--- src/rtl/rgb_sdec_pkg.sv ---
// rgb_sdec_pkg: FSM states and 96 MHz default timing shared by the RGB line decoder
package rgb_sdec_pkg;
  typedef enum logic [1:0] {S_WAIT = 2'd0, S_LOW = 2'd1, S_HIGH = 2'd2} state_t;
  localparam int DEF_BIT_THRESH = 58;
  localparam int DEF_MIN_HIGH = 8;
  localparam int DEF_MAX_HIGH = 200;
  localparam int DEF_RST_CLKS = 4800;
  localparam int DEF_STROBE_LEN = 2;
  localparam int DEF_COUNTER_MAX = 7800;
endpackage

--- src/rtl/rgb_sync2.sv ---
// rgb_sync2: two-flop synchronizer for the asynchronous serial line
module rgb_sync2 (
  input  logic clk,
  input  logic rst,
  input  logic d,
  output logic q
);
  logic m;
  always_ff @(posedge clk or negedge rst)
    if (!rst) {q, m} <= 2'b00;
    else {q, m} <= {m, d};
endmodule

--- src/rtl/rgb_sdec.sv ---
// rgb_sdec: WS2812-style pulse-width decoder; RGB_SDEC_BITCNT_EN adds out_bit_count
module rgb_sdec
  import rgb_sdec_pkg::*;
#(
  parameter int BIT_THRESH = DEF_BIT_THRESH,
  parameter int MIN_HIGH = DEF_MIN_HIGH,
  parameter int MAX_HIGH = DEF_MAX_HIGH,
  parameter int RST_CLKS = DEF_RST_CLKS,
  parameter int STROBE_LEN = DEF_STROBE_LEN,
  parameter int COUNTER_MAX = DEF_COUNTER_MAX
) (
  input  logic clk,
  input  logic rst,
  input  logic in_sig,
  output logic out_strobe,
  output logic out_sbit_value,
  output logic out_stream_reset,
  output logic out_err
`ifdef RGB_SDEC_BITCNT_EN
  ,
  output logic [15:0] out_bit_count
`endif
);
  localparam int CW = $clog2(COUNTER_MAX + 1);
  localparam logic [CW-1:0] C_MAX = CW'(COUNTER_MAX);
  localparam logic [CW-1:0] C_THR = CW'(BIT_THRESH);
  localparam logic [CW-1:0] C_MIN = CW'(MIN_HIGH);
  localparam logic [CW-1:0] C_MAXH = CW'(MAX_HIGH);
  localparam logic [CW-1:0] C_RST = CW'(RST_CLKS);
  localparam logic [CW-1:0] C_ONE = CW'(1);
  localparam logic [7:0] S_LEN1 = 8'(STROBE_LEN - 1);
  state_t st;
  logic [CW-1:0] cnt, cnt_inc;
  logic [7:0] scnt;
  logic sig_s, sig_d, rst_sent, rise, fall, over, glitch, ev_bit, ev_rst, ev;
  rgb_sync2 u_sync (.clk(clk), .rst(rst), .d(in_sig), .q(sig_s));
  // cnt always holds the number of clks of the current level completed before this clk
  always_comb begin
    rise = sig_s & ~sig_d;
    fall = ~sig_s & sig_d;
    cnt_inc = (cnt == C_MAX) ? cnt : cnt + C_ONE;
    over = (st == S_HIGH) && (cnt > C_MAXH);
    glitch = (st == S_HIGH) && !over && fall && (cnt < C_MIN);
    ev_bit = (st == S_HIGH) && !over && fall && (cnt >= C_MIN);
    ev_rst = (st == S_LOW) && !rst_sent && (cnt >= C_RST);
    ev = ev_bit | ev_rst;
  end
  always_ff @(posedge clk or negedge rst)
    if (!rst) begin
      st <= S_WAIT;
      cnt <= '0;
      sig_d <= 1'b0;
      rst_sent <= 1'b0;
    end else begin
      sig_d <= sig_s;
      case (st)
        S_WAIT: begin
          cnt <= sig_s ? '0 : cnt_inc;
          if (!sig_s && cnt_inc >= C_RST) begin
            st <= S_LOW;
            rst_sent <= 1'b1;
          end
        end
        S_LOW: begin
          cnt <= rise ? C_ONE : cnt_inc;
          st <= rise ? S_HIGH : S_LOW;
          if (ev_rst) rst_sent <= 1'b1;
        end
        S_HIGH: begin
          if (over) begin
            st <= S_WAIT;
            cnt <= '0;
          end else if (fall) begin
            st <= S_LOW;
            cnt <= C_ONE;
            rst_sent <= 1'b0;
          end else cnt <= cnt_inc;
        end
        default: st <= S_WAIT;
      endcase
    end
  always_ff @(posedge clk or negedge rst)
    if (!rst) begin
      {out_strobe, out_sbit_value, out_stream_reset, out_err} <= 4'b0000;
      scnt <= '0;
    end else begin
      if (ev) begin
        out_strobe <= 1'b1;
        out_sbit_value <= ev_bit && (cnt >= C_THR);
        out_stream_reset <= ev_rst;
        scnt <= S_LEN1;
      end else if (scnt != 8'd0) scnt <= scnt - 8'd1;
      else {out_strobe, out_sbit_value, out_stream_reset} <= 3'b000;
      if (over || glitch || (ev && out_strobe)) out_err <= 1'b1;
    end
`ifdef RGB_SDEC_BITCNT_EN
  always_ff @(posedge clk or negedge rst)
    if (!rst) out_bit_count <= '0;
    else if (ev_rst) out_bit_count <= '0;
    else if (ev_bit && out_bit_count != 16'hFFFF) out_bit_count <= out_bit_count + 16'd1;
`endif
endmodule

--- config.mk ---
export PLATFORM = ihp-sg13g2
export DESIGN_NAME = rgb_sdec
export DESIGN_NICKNAME = d
export VERILOG_FILES = /design/src/rtl/rgb_sdec_pkg.sv /design/src/rtl/rgb_sync2.sv /design/src/rtl/rgb_sdec.sv
export SDC_FILE = /design/constraint.sdc
export NUM_CORES = 1
export LEC_CHECK = 0
export BUFFER_PORTS_ARGS = -buffer_cell sg13g2_buf_1
export CAP_MARGIN = 10
export CORE_ASPECT_RATIO = 0.9
export CORE_UTILIZATION = 61
export CTS_CLUSTER_SIZE = 5
export DETAILED_ROUTE_END_ITERATION = 10
export PLACE_DENSITY = 0.92
export SETUP_SLACK_MARGIN = 0.15
export SLEW_MARGIN = 20
export SYNTH_ARGS = -nofsm -noshare
export SYNTH_HDL_FRONTEND = slang
export SYNTH_SLANG_ARGS = --single-unit
--- constraint.sdc ---
create_clock -name clk -period 1.43 [get_ports clk]
set_clock_uncertainty 0.05 [all_clocks]
set_input_delay 0.0715 -clock clk [delete_from_list [all_inputs] [get_ports clk]]
set_output_delay 0.0715 -clock clk [all_outputs]
set_load 0.01 [all_outputs]
==> metrics.txt, run 1 <==
run status complete, no violations; remaining number of nets flagged by the antenna check after routing 0; Tightest Hold Check Type in2async; overall via count from detail_route 1,654; min Tclk post-route 1.309 ns; combined area of all synthesized cells 3210 um2; clock tree root buffer cell buf_4; port bufs 6; post-synthesis cell type count 31; final WL 5.573 mm; main flop type after synthesis dfrbpq_1; Clock transition at path regs 0.04 ns; Diodes inserted 0; detail-routed via count per cell 6.616; max-fanout violation count 0; maximum resistive drop on vdd 0.005243 V; pin count of the biggest net entering global routing 9; post-synthesis net count 210; TNS Setup 0 ns; Die ar. 11,570 um2; top cell type by total area after synthesis dfrbpq_1; fin. max-slew vios 0; final hold violation count 0; core outline area 4873 um2; length of routed wiring on Metal2 2.813 mm; relative max-transition margin 88.44%; initial antenna violation count 0; Inserted Clock Buffers 9; startpoint type of the worst setup path flop; number of sinks driven by the clock tree 31; CP Max Fanout 4; # DRC 0; # H-tree levels 3; routed wire length on Metal3 2.413 mm; YS warnings 1; die span in x 111.5 um; remaining global-route overflow 0; vertical die dimension 103.8 um; signal arrival time at the worst endpoint 1.36 ns; total power after layout 1.665 mW; Critical Path Sink Type flop; detailed placer's ending HPWL 3.960 mm; combined global-route utilization of all metal layers 7.099%; Area after DPL 3320 um2; effective utilization at floorplan 65.86%; insertion delay of the later-clocked pin in the worst-skew pair 0.22 ns; via count of the first global-routing pass 1,587; fraction of layout instances using a drive strength above 1 12.40%; top-level port count 7; # nets final 254; share of the yosys chip area belonging to registers 47.32%; measured slew at the worst slew-check pin 0.2899 ns; total power density per cell area 460.5 nW/um2; achievable frequency 0.7637 GHz; initial detailed-routing violation count 113; number of cells produced by synthesis 207; Worst Path Required 1.48 ns; number of well taps 0; part of the cycle the worst path needs 91.57%; post-synth top area share 47.32%; synth top area cells dfrbpq_1 47%, o21ai_1 5.7%, nand2_1 5.0%; wire length per cell 22.29 um; DR WL Metal4 346 um; leakage component of the power 95.71 nW; final non-filler cell area 3616 um2; flop and latch count out of synthesis 31; Placed Cells incl. Taps 226; clock tree from TritonCTS done; total iterations of the first detailed-routing run 4; count of endpoints failing setup in the final report 0; unrepaired setup endpoints after global routing yes; final estimated routing congestion in global placement 0.4546; type of the worst setup path reg2reg; Post-Syn Area per Cell 15.51 um2; layout-stage area growth over the synthesis result 12.66%; number of max-cap violations 0; number of standard cells in the final layout excluding fillers 250; maximum clock path buffer count 2; floorplan row count 17; wire length of the first global-routing pass 9.086 mm
-- cell usage in the layout, fill, tap and decap left out, drive strengths merged, types with 2 or more instances in the layout --
cell type,netlist,final
mux2,2,2
inv,11,12
xnor2,3,3
dfrbpq,31,31
and3,3,3
nand2,22,22
a21o,7,7
or4,4,4
nor2b,7,7
nor3,6,6
nand2b,11,11
nand3b,2,2
a21oi,14,14
and2,3,3
or2,4,4
a221oi,3,3
xor2,2,2
buf,7,48
a22oi,6,6
nand3,8,8
nor4,6,6
nor2,18,18
o21ai,20,20
nand4,4,4
or3,2,2
-- layout make-up --
cell class	instances	area, um2
fillers	228	1257
clock buffers	9	130.6
multi-input cells	158	1575
clock inverters	1	5.443
inverters	11	59.88
flip-flops and latches	31	1537
repair buffers	40	308.4
-- synthesized netlist by cell type (3+ instances only) --
cell type,instances
nand2_1,22
or2_1,4
nor4_1,4
nor3_1,6
nand4_1,4
o21ai_1,20
xnor2_1,3
a22oi_1,6
buf_2,3
and2_1,3
or4_1,4
inv_1,11
a221oi_1,3
dfrbpq_1,31
nand3_1,8
nor2b_1,7
nor2_1,18
nand2b_1,11
a21oi_1,14
a21o_1,7
-- cell families after synthesis --
family	after synthesis	synth area share (%)
xor+xnor	5	2.261
mux	2	1.131
compound gates	50	15.77
simple gates	101	29.17
buf+inv	18	4.353
flops	31	47.32
-- worst max-delay path, stage by stage (launching register included) --
cell and delay (ns):
dfrbpq_2 0.20, nor4_2 0.18, nand2_1 0.11, or4_1 0.26
o21ai_1 0.17, buf_2 0.13, a21o_1 0.07
-- per-stage QoR --
stage | util (%) | hold WS, ns | worst slack [ns]
2_1_floorplan | - | 0.05373 | 0.1866
3_3_place_gp | 68.13 | 0.1081 | 0.1152
3_5_place_dp | 68.13 | 0.1137 | 0.05484
4_1_cts | 72.11 | 0.09830 | 0.1619
5_1_grt | 74.20 | 0.1095 | 0.06022
6_report | 74.20 | 0.1057 | 0.1206
-- state kept, by name, indices dropped and copies added (netlist names) --
| register | count |
|---|---|
| st | 2 |
| out_err | 1 |
| scnt | 8 |
| out_sbit_value | 1 |
| u_sync.q | 1 |
| u_sync.m | 1 |
| rst_sent | 1 |
| out_stream_reset | 1 |
| cnt | 13 |
| sig_d | 1 |
| out_strobe | 1 |
-- final timing paths --
path	slack, ns	end	cells past startpoint	from
worst max-delay path	0.12	out_strobe	6	cnt[9]
worst min-delay path	0.11	sig_d	1	rst
worst max register to register	0.12	out_strobe	6	cnt[9]
worst min register to register	0.15	u_sync.q	0	u_sync.m
max in group asynchronous	0.93	scnt[4]	2	rst
min in group clk	0.15	u_sync.q	0	u_sync.m
-- metal layers --
layer / vias to the layer above / share of wire [%] / global-route usage, %
Metal5: - / 0 / 0
Metal4: 0 / 6.2 / 0.2072
Metal3: 66 / 43 / 11.13
Metal2: 742 / 50 / 17.90
Metal1: 846 / - / -
-- power breakdown --
group / total, mW / internal, mW / switching (mW)
Sequential: 1.19 / 1.18 / 0.00748
Clock: 0.432 / 0.232 / 0.201
Combinational: 0.0453 / 0.0170 / 0.0283
-- repair_timing --
action                                  in CTS  in global routing
setup buffers                                4                  9
hold buffers                                 1                  0
resized for setup                            6                 11
cloned                                       0                  0
hold endpoints to repair                     1                  0
endpoints found under the setup margin      13                 22
pin swaps                                    7                  7
No activity file was read; power rests on OpenSTA's default activity.
==> inputs of run 2 (changes only) <==
--- a/config.mk
+++ b/config.mk
@@ -5,10 +5,11 @@
 export SDC_FILE = /design/constraint.sdc
 export NUM_CORES = 1
 export LEC_CHECK = 0
+export ABC_AREA = 1
 export BUFFER_PORTS_ARGS = -buffer_cell sg13g2_buf_1
 export CAP_MARGIN = 10
 export CORE_ASPECT_RATIO = 0.9
-export CORE_UTILIZATION = 61
+export CORE_UTILIZATION = 60
 export CTS_CLUSTER_SIZE = 5
 export DETAILED_ROUTE_END_ITERATION = 10
 export PLACE_DENSITY = 0.92
==> metrics.txt, run 2 <==
main flop type after synthesis dfrbpq_1; part of the cycle the worst path needs 97.37% (+5.8 points); Worst Path Required 1.49 ns (about the same); post-synthesis net count 207 (-1.4%); Die ar. 11,280 um2 (-2.5%); overall via count from detail_route 1,695 (+2.5%); final estimated routing congestion in global placement 0.4485 (-1.3%); combined area of all synthesized cells 3039 um2 (-5.3%); number of cells produced by synthesis 204 (-1.4%); longest individual stage delay on the worst path 0.21 ns (-0.05 ns); achievable frequency 0.7182 GHz (-6.0%); number of max-cap violations 0 (unchanged); flop and latch count out of synthesis 31 (unchanged); detailed placer's ending HPWL 3.815 mm (-3.7%); # nets final 270 (+6.3%); cell-internal power 1.430 mW (+0.11%); Diodes inserted 0 (unchanged); remaining number of nets flagged by the antenna check after routing 0 (unchanged); cell repeated most along the worst path nand2_2; detail-routed via count per cell 6.372 (-3.7%); number of standard cells in the final layout excluding fillers 266 (+6.4%); number of sinks driven by the clock tree 31 (unchanged); Clock transition at path regs 0.04 ns (about the same); Buf+Inv Stages, Crit Path 1 (unchanged); initial antenna violation count 0 (unchanged); synth top area cells dfrbpq_1 50%, nand2_1 6.4%, nor2_1 6.0%; fraction of layout instances using a drive strength above 1 30.45% (+18 points); count of endpoints failing setup in the final report 0 (unchanged); floorplan row count 17 (unchanged); post-synth top area share 49.97% (+2.7 points); routed wire length on Metal3 2.521 mm (+4.5%); highest-count cells in the layout ignoring fill and taps 45 x buf_1, 24 x nand2_1, 21 x dfrbpq_1; total power density per cell area 446.2 nW/um2 (-3.1%); fin. max-slew vios 0 (unchanged); # DRC 0 (unchanged); share of the yosys chip area belonging to registers 49.97% (+2.7 points); final hold violation count 0 (unchanged); power dissipated by switching net loads 0.2356 mW (-0.33%); remaining global-route overflow 0 (unchanged); via count of the first global-routing pass 1,452 (-8.5%); Placed Cells incl. Taps 221 (-2.2%); core outline area 4781 um2 (-1.9%); maximum resistive drop on vdd 0.01068 V (+100%); leading cell types by count after synthesis 31 x dfrbpq_1, 27 x nand2_1, 25 x nor2_1; number of cells on the critical path 14 (+8); wire length of the first global-routing pass 8.416 mm (-7.4%); crit-path leading delay family simple AND/OR/NAND/NOR gates; Tightest Hold Check Type in2async; DR WL Metal4 569 um (+64%); number of well taps 0 (unchanged); startpoint type of the worst setup path flop; worst-path cell with the longest stage delay dfrbpq_2; port bufs 6 (unchanged); part of the total power dissipated in sequential elements 71.1% (-0.2 points); pin count of the biggest net entering global routing 9 (unchanged); top-level port count 7 (unchanged); measured slew at the worst slew-check pin 0.2104 ns (-0.07954 ns); vertical die dimension 102.5 um (-1.3%); # H-tree levels 3 (unchanged); initial detailed-routing violation count 159 (+41%); most used standard cell by instance count after synthesis dfrbpq_1; max-fanout violation count 0 (unchanged); maximum clock path buffer count 2 (unchanged); ordered list of cells on the worst path nand2_2 -> nor2b_2 -> buf_1 -> nand3_1 -> xnor2_1 -> nor2_1 -> nor2_1 -> nor2_1 -> nand2_1 -> nand2_2 -> nand2_2 -> nand2_2 -> nand2_2 -> nand2_2; post-synthesis cell type count 23 (-26%); clock tree root buffer cell buf_4; combined global-route utilization of all metal layers 6.852% (-0.25 points); leakage component of the power 95.28 nW (-0.45%); length of routed wiring on Metal2 3.032 mm (+7.8%); type of the worst setup path reg2reg; top cell type by total area after synthesis dfrbpq_1; share of the core filled with cells 78.10% (+3.9 points); insertion delay of the later-clocked pin in the worst-skew pair 0.22 ns (about the same); TNS Setup 0 ns (unchanged); largest registers cnt (13), scnt (8), st (2); wire length per cell 23.02 um (+3.3%); signal arrival time at the worst endpoint 1.45 ns (+0.09 ns); CP Max Fanout 3 (-1); worst hold slack across all endpoints 0.1097 ns (+0.003998 ns); min Tclk post-route 1.392 ns (+0.08305 ns); layout-stage area growth over the synthesis result 22.87%; effective utilization at floorplan 63.57% (-2.3 points); max reg flops 13 (unchanged); Critical Path Sink Type flop; Post-Syn Area per Cell 14.90 um2 (-3.9%); pre-CTS worst setup slack 0.08219 ns (+0.02735 ns); register with the most flip-flops cnt; worst reg-to-reg path cell count 14 (+8); relative max-transition margin 91.61% (+3.2 points); most common library cell in the layout ignoring fill and taps buf_1; clock share of power 25.8% (-0.2 points); clock tree from TritonCTS done; logic gate share of total power 3.1% (+0.4 points); Worst Setup Slack, final 0.03757 ns (-0.08305 ns); proportion of total power due to net switching 14.14% (-0.053 points); total iterations of the first detailed-routing run 4 (unchanged); YS warnings 1 (unchanged); die span in x 110.0 um (-1.3%); Inserted Clock Buffers 9 (unchanged); unrepaired setup endpoints after global routing yes; run status complete, no violations; final WL 6.123 mm (+9.9%)
-- run 2: stage by stage --
| step | total power [mW] | instance area (um2) |
|---|---|---|
| 4_1_cts | 1.659 | 3389 |
| 3_3_place_gp | 1.228 | 3164 |
| 6_report | 1.666 | 3734 |
| 2_1_floorplan | 1.209 | 3039 |
| 5_1_grt | 1.711 | 3734 |
| 3_5_place_dp | 1.230 | 3164 |
-- run 2: worst register-to-register path: cells and delay by family (launching register included) --
kind | cells | stage delay (ns)
buf+inv | 1 | 0.09
flops | 1 | 0.21
simple gates | 12 | 0.79
xor+xnor | 1 | 0.14
-- run 2: power groups by stage --
stage          clock network [mW]  registers, mW  logic, mW
6_report                    0.430           1.18     0.0512
5_1_grt                     0.472           1.18     0.0556
4_1_cts                     0.434           1.18     0.0410
3_5_place_dp                    0           1.20     0.0348
3_3_place_gp                    0           1.19     0.0332
2_1_floorplan                   0           1.19     0.0148
-- run 2: cells by family after synthesis --
family	synth area share, %
xor gates and xnor gates	1.911
buffers and inverters	4.597
and+or+nand+nor	34.45
DFF	49.97
AOI/OAI and AO/OA	9.071
-- run 2: final cells by class --
| type | instances | area, um2 |
|---|---|---|
| Timing Repair Buffer | 52 | 426.4 |
| Clock inverter | 1 | 5.443 |
| Fill cell | 173 | 1047 |
| Clock buffer | 9 | 130.6 |
| Multi-Input combinational cell | 148 | 1479 |
| Inverter | 25 | 156.0 |
| Sequential cell | 31 | 1537 |
-- run 2: final timing paths --
path | from | end | slack [ns]
max | cnt[0] | rst_sent | 0.04
min in group clk | u_sync.m | u_sync.q | 0.15
max reg2reg | cnt[0] | rst_sent | 0.04
min | rst | cnt[0] | 0.11
max in group asynchronous | rst | u_sync.q | 0.95
min reg2reg | u_sync.m | u_sync.q | 0.15
-- run 2: metal layers --
layer   vias to the layer above  part of all wire (%)  GRT usage (%)
Metal5                        -                     0              0
Metal1                      819                     -              -
Metal3                      110                    41          10.52
Metal2                      766                    50          17.83
Metal4                        0                   9.3              0
-- run 2: what timing repair did --
item | CTS | global route
setup buffers | 7 | 27
endpoints found under the hold margin | 1 | 0
gates resized for setup | 8 | 35
pin swaps | 4 | 16
hold buffers | 1 | 0
setup endpoints to repair | 9 | 26
==> inputs of run 3 (changes only) <==
--- a/config.mk
+++ b/config.mk
@@ -8,8 +8,10 @@
 export ABC_AREA = 1
 export BUFFER_PORTS_ARGS = -buffer_cell sg13g2_buf_1
 export CAP_MARGIN = 10
+export CELL_PAD_IN_SITES_DETAIL_PLACEMENT = 1
+export CELL_PAD_IN_SITES_GLOBAL_PLACEMENT = 2
 export CORE_ASPECT_RATIO = 0.9
-export CORE_UTILIZATION = 60
+export CORE_UTILIZATION = 40
 export CTS_CLUSTER_SIZE = 5
 export DETAILED_ROUTE_END_ITERATION = 10
 export PLACE_DENSITY = 0.92
==> metrics.txt, run 3 (synthesis results as in run 2) <==
run status complete, no violations; initial antenna violation count 0 (unchanged); remaining global-route overflow 0 (unchanged); Area after DPL 3208 um2 (+1.4%); insertion delay of the later-clocked pin in the worst-skew pair 0.22 ns (about the same); Worst Setup Slack, final 0.06902 ns (+0.03146 ns); layout-stage area growth over the synthesis result 26.87%; achievable frequency 0.7348 GHz (+2.3%); ordered list of cells on the worst path nand2_2 -> nor2b_2 -> nand2_2 -> nor2_2 -> nand3_1 -> xnor2_1 -> buf_1 -> buf_1 -> buf_1 -> buf_2 -> nand2_2 -> o21ai_1; logic gate share of total power 2.8% (-0.3 points); cell-internal power 1.427 mW (-0.21%); longest individual stage delay on the worst path 0.21 ns (about the same); final WL 6.116 mm (-0.11%); DR WL Metal4 131 um (-77%); pin count of the biggest net entering global routing 9 (unchanged); largest registers cnt (13), scnt (8), st (2); count of endpoints failing setup in the final report 0 (unchanged); unrepaired setup endpoints after global routing yes; Worst Path Required 1.47 ns (-0.02 ns); type of the worst setup path reg2reg; via count of the first global-routing pass 1,610 (+11%); total iterations of the first detailed-routing run 4 (unchanged); remaining number of nets flagged by the antenna check after routing 0 (unchanged); # nets final 279 (+3.3%); worst hold slack across all endpoints 0.1018 ns (-0.007902 ns); worst-path cell with the longest stage delay dfrbpq_2; core outline area 7239 um2 (+51%); Metal3 global-route usage 8.968% (-1.6 points); Diodes inserted 0 (unchanged); clock tree root buffer cell buf_4; Clock transition at path regs 0.04 ns (about the same); number of sinks driven by the clock tree 31 (unchanged); Metal4 Use GR 0.1256% (+0.13 points); routed wire length on Metal3 2.392 mm (-5.1%); maximum clock path buffer count 2 (unchanged); # DRC 0 (unchanged); clock tree from TritonCTS done; measured slew at the worst slew-check pin 0.2371 ns (+0.02678 ns); vertical die dimension 117.7 um (+15%); fraction of layout instances using a drive strength above 1 34.55% (+4.1 points); number of standard cells in the final layout excluding fillers 275 (+3.4%); final estimated routing congestion in global placement 0.4468 (-0.38%); startpoint type of the worst setup path flop; detailed placer's ending HPWL 4.146 mm (+8.7%); # H-tree levels 3 (unchanged); floorplan row count 21 (+4); power dissipated by switching net loads 0.2369 mW (+0.56%); most common library cell in the layout ignoring fill and taps buf_1; register with the most flip-flops cnt; share of the core filled with cells 53.26% (-25 points); detail-routed via count per cell 5.702 (-11%); signal arrival time at the worst endpoint 1.40 ns (-0.05 ns); final non-filler cell area 3856 um2 (+3.3%); max reg flops 13 (unchanged); effective utilization at floorplan 41.98% (-22 points); proportion of total power due to net switching 14.23% (+0.092 points); busiest metal layer after global routing Metal2; die span in x 126.9 um (+15%); CP Max Fanout 4 (+1); Tightest Hold Check Type in2async; wire length of the first global-routing pass 9.583 mm (+14%); min Tclk post-route 1.361 ns (-0.03146 ns); clock share of power 26.1% (+0.3 points); length of routed wiring on Metal2 3.566 mm (+18%); leakage component of the power 202.1 nW (+110%); Critical Path Sink Type flop; relative max-transition margin 90.54% (-1.1 points); max-fanout violation count 0 (unchanged); maximum resistive drop on vdd 0.003625 V (-66%); Placed Cells incl. Taps 226 (+2.3%); final hold violation count 0 (unchanged); number of max-cap violations 0 (unchanged); part of the total power dissipated in sequential elements 71.2% (about the same); wire length per cell 22.24 um (-3.4%); highest-count cells in the layout ignoring fill and taps 48 x buf_1, 21 x nand2_2, 21 x dfrbpq_1; total power density per cell area 431.7 nW/um2 (-3.2%); fin. max-slew vios 0 (unchanged); part of the cycle the worst path needs 95.17% (-2.2 points); combined global-route utilization of all metal layers 5.938% (-0.91 points); port bufs 6 (unchanged); global routing Metal2 resource utilization 15.39% (-2.4 points); initial detailed-routing violation count 85 (-47%); top-level port count 7 (unchanged); Die ar. 14,930 um2 (+32%); pre-CTS worst setup slack 0.06746 ns (-0.01473 ns); Inserted Clock Buffers 9 (unchanged); overall via count from detail_route 1,568 (-7.5%); number of well taps 0 (unchanged)
==> run 3: final timing paths <==
| kind | end | cells after the start | slack [ns] | startpoint |
|---|---|---|---|---|
| max | cnt[10] | 12 | 0.07 | cnt[1] |
| min | cnt[4] | 1 | 0.10 | rst |
| max reg2reg | cnt[10] | 12 | 0.07 | cnt[1] |
| min reg2reg | u_sync.q | 0 | 0.15 | u_sync.m |
| max in group asynchronous | u_sync.q | 3 | 0.82 | rst |
| min in group clk | u_sync.q | 0 | 0.15 | u_sync.m |
==> run 3: what timing repair did <==
item                       CTS  global route
setup buffers               17            21
pin swaps                    9            23
hold endpoints to repair     1             0
hold buffers                 1             0
gates resized for setup      9            46
setup endpoints to repair   15            26
==> run 3: area by class of cell <==
class / count / area [um2]
Fill cell: 515 / 3384
Sequential cell: 31 / 1537
Multi-Input combinational cell: 148 / 1528
Timing Repair Buffer: 61 / 508.0
Inverter: 25 / 147.0
Clock buffer: 9 / 130.6
Clock inverter: 1 / 5.443
==> run 3: critical path, delay by kind of cell (launching register included) <==
family / cells / cell delay (ns)
compound gates: 1 / 0.03
buf+inv: 4 / 0.34
simple gates: 6 / 0.48
xor+xnor: 1 / 0.15
flops: 1 / 0.21
==> run 3: power by group through the flow <==
| stage | sequential, mW | clock [mW] | combinational (mW) |
|---|---|---|---|
| 3_3_place_gp | 1.19 | 0 | 0.0339 |
| 2_1_floorplan | 1.19 | 0 | 0.0148 |
| 3_5_place_dp | 1.20 | 0 | 0.0347 |
| 4_1_cts | 1.18 | 0.447 | 0.0389 |
| 6_report | 1.18 | 0.434 | 0.0461 |
| 5_1_grt | 1.18 | 0.483 | 0.0523 |
==> run 3: through the flow <==
step	power (mW)	setup TNS [ns]
global route	1.720	-0.05838
floorplan	1.209	0
finish	1.665	0
detailed placement	1.230	0
CTS	1.670	0
global placement	1.229	0
==> run 3: metal layers <==
layer | part of all wire, % | vias up
Metal5 | 0.43 | -
Metal4 | 2.1 | 2
Metal3 | 39 | 26
Metal2 | 58 | 713
Metal1 | - | 827
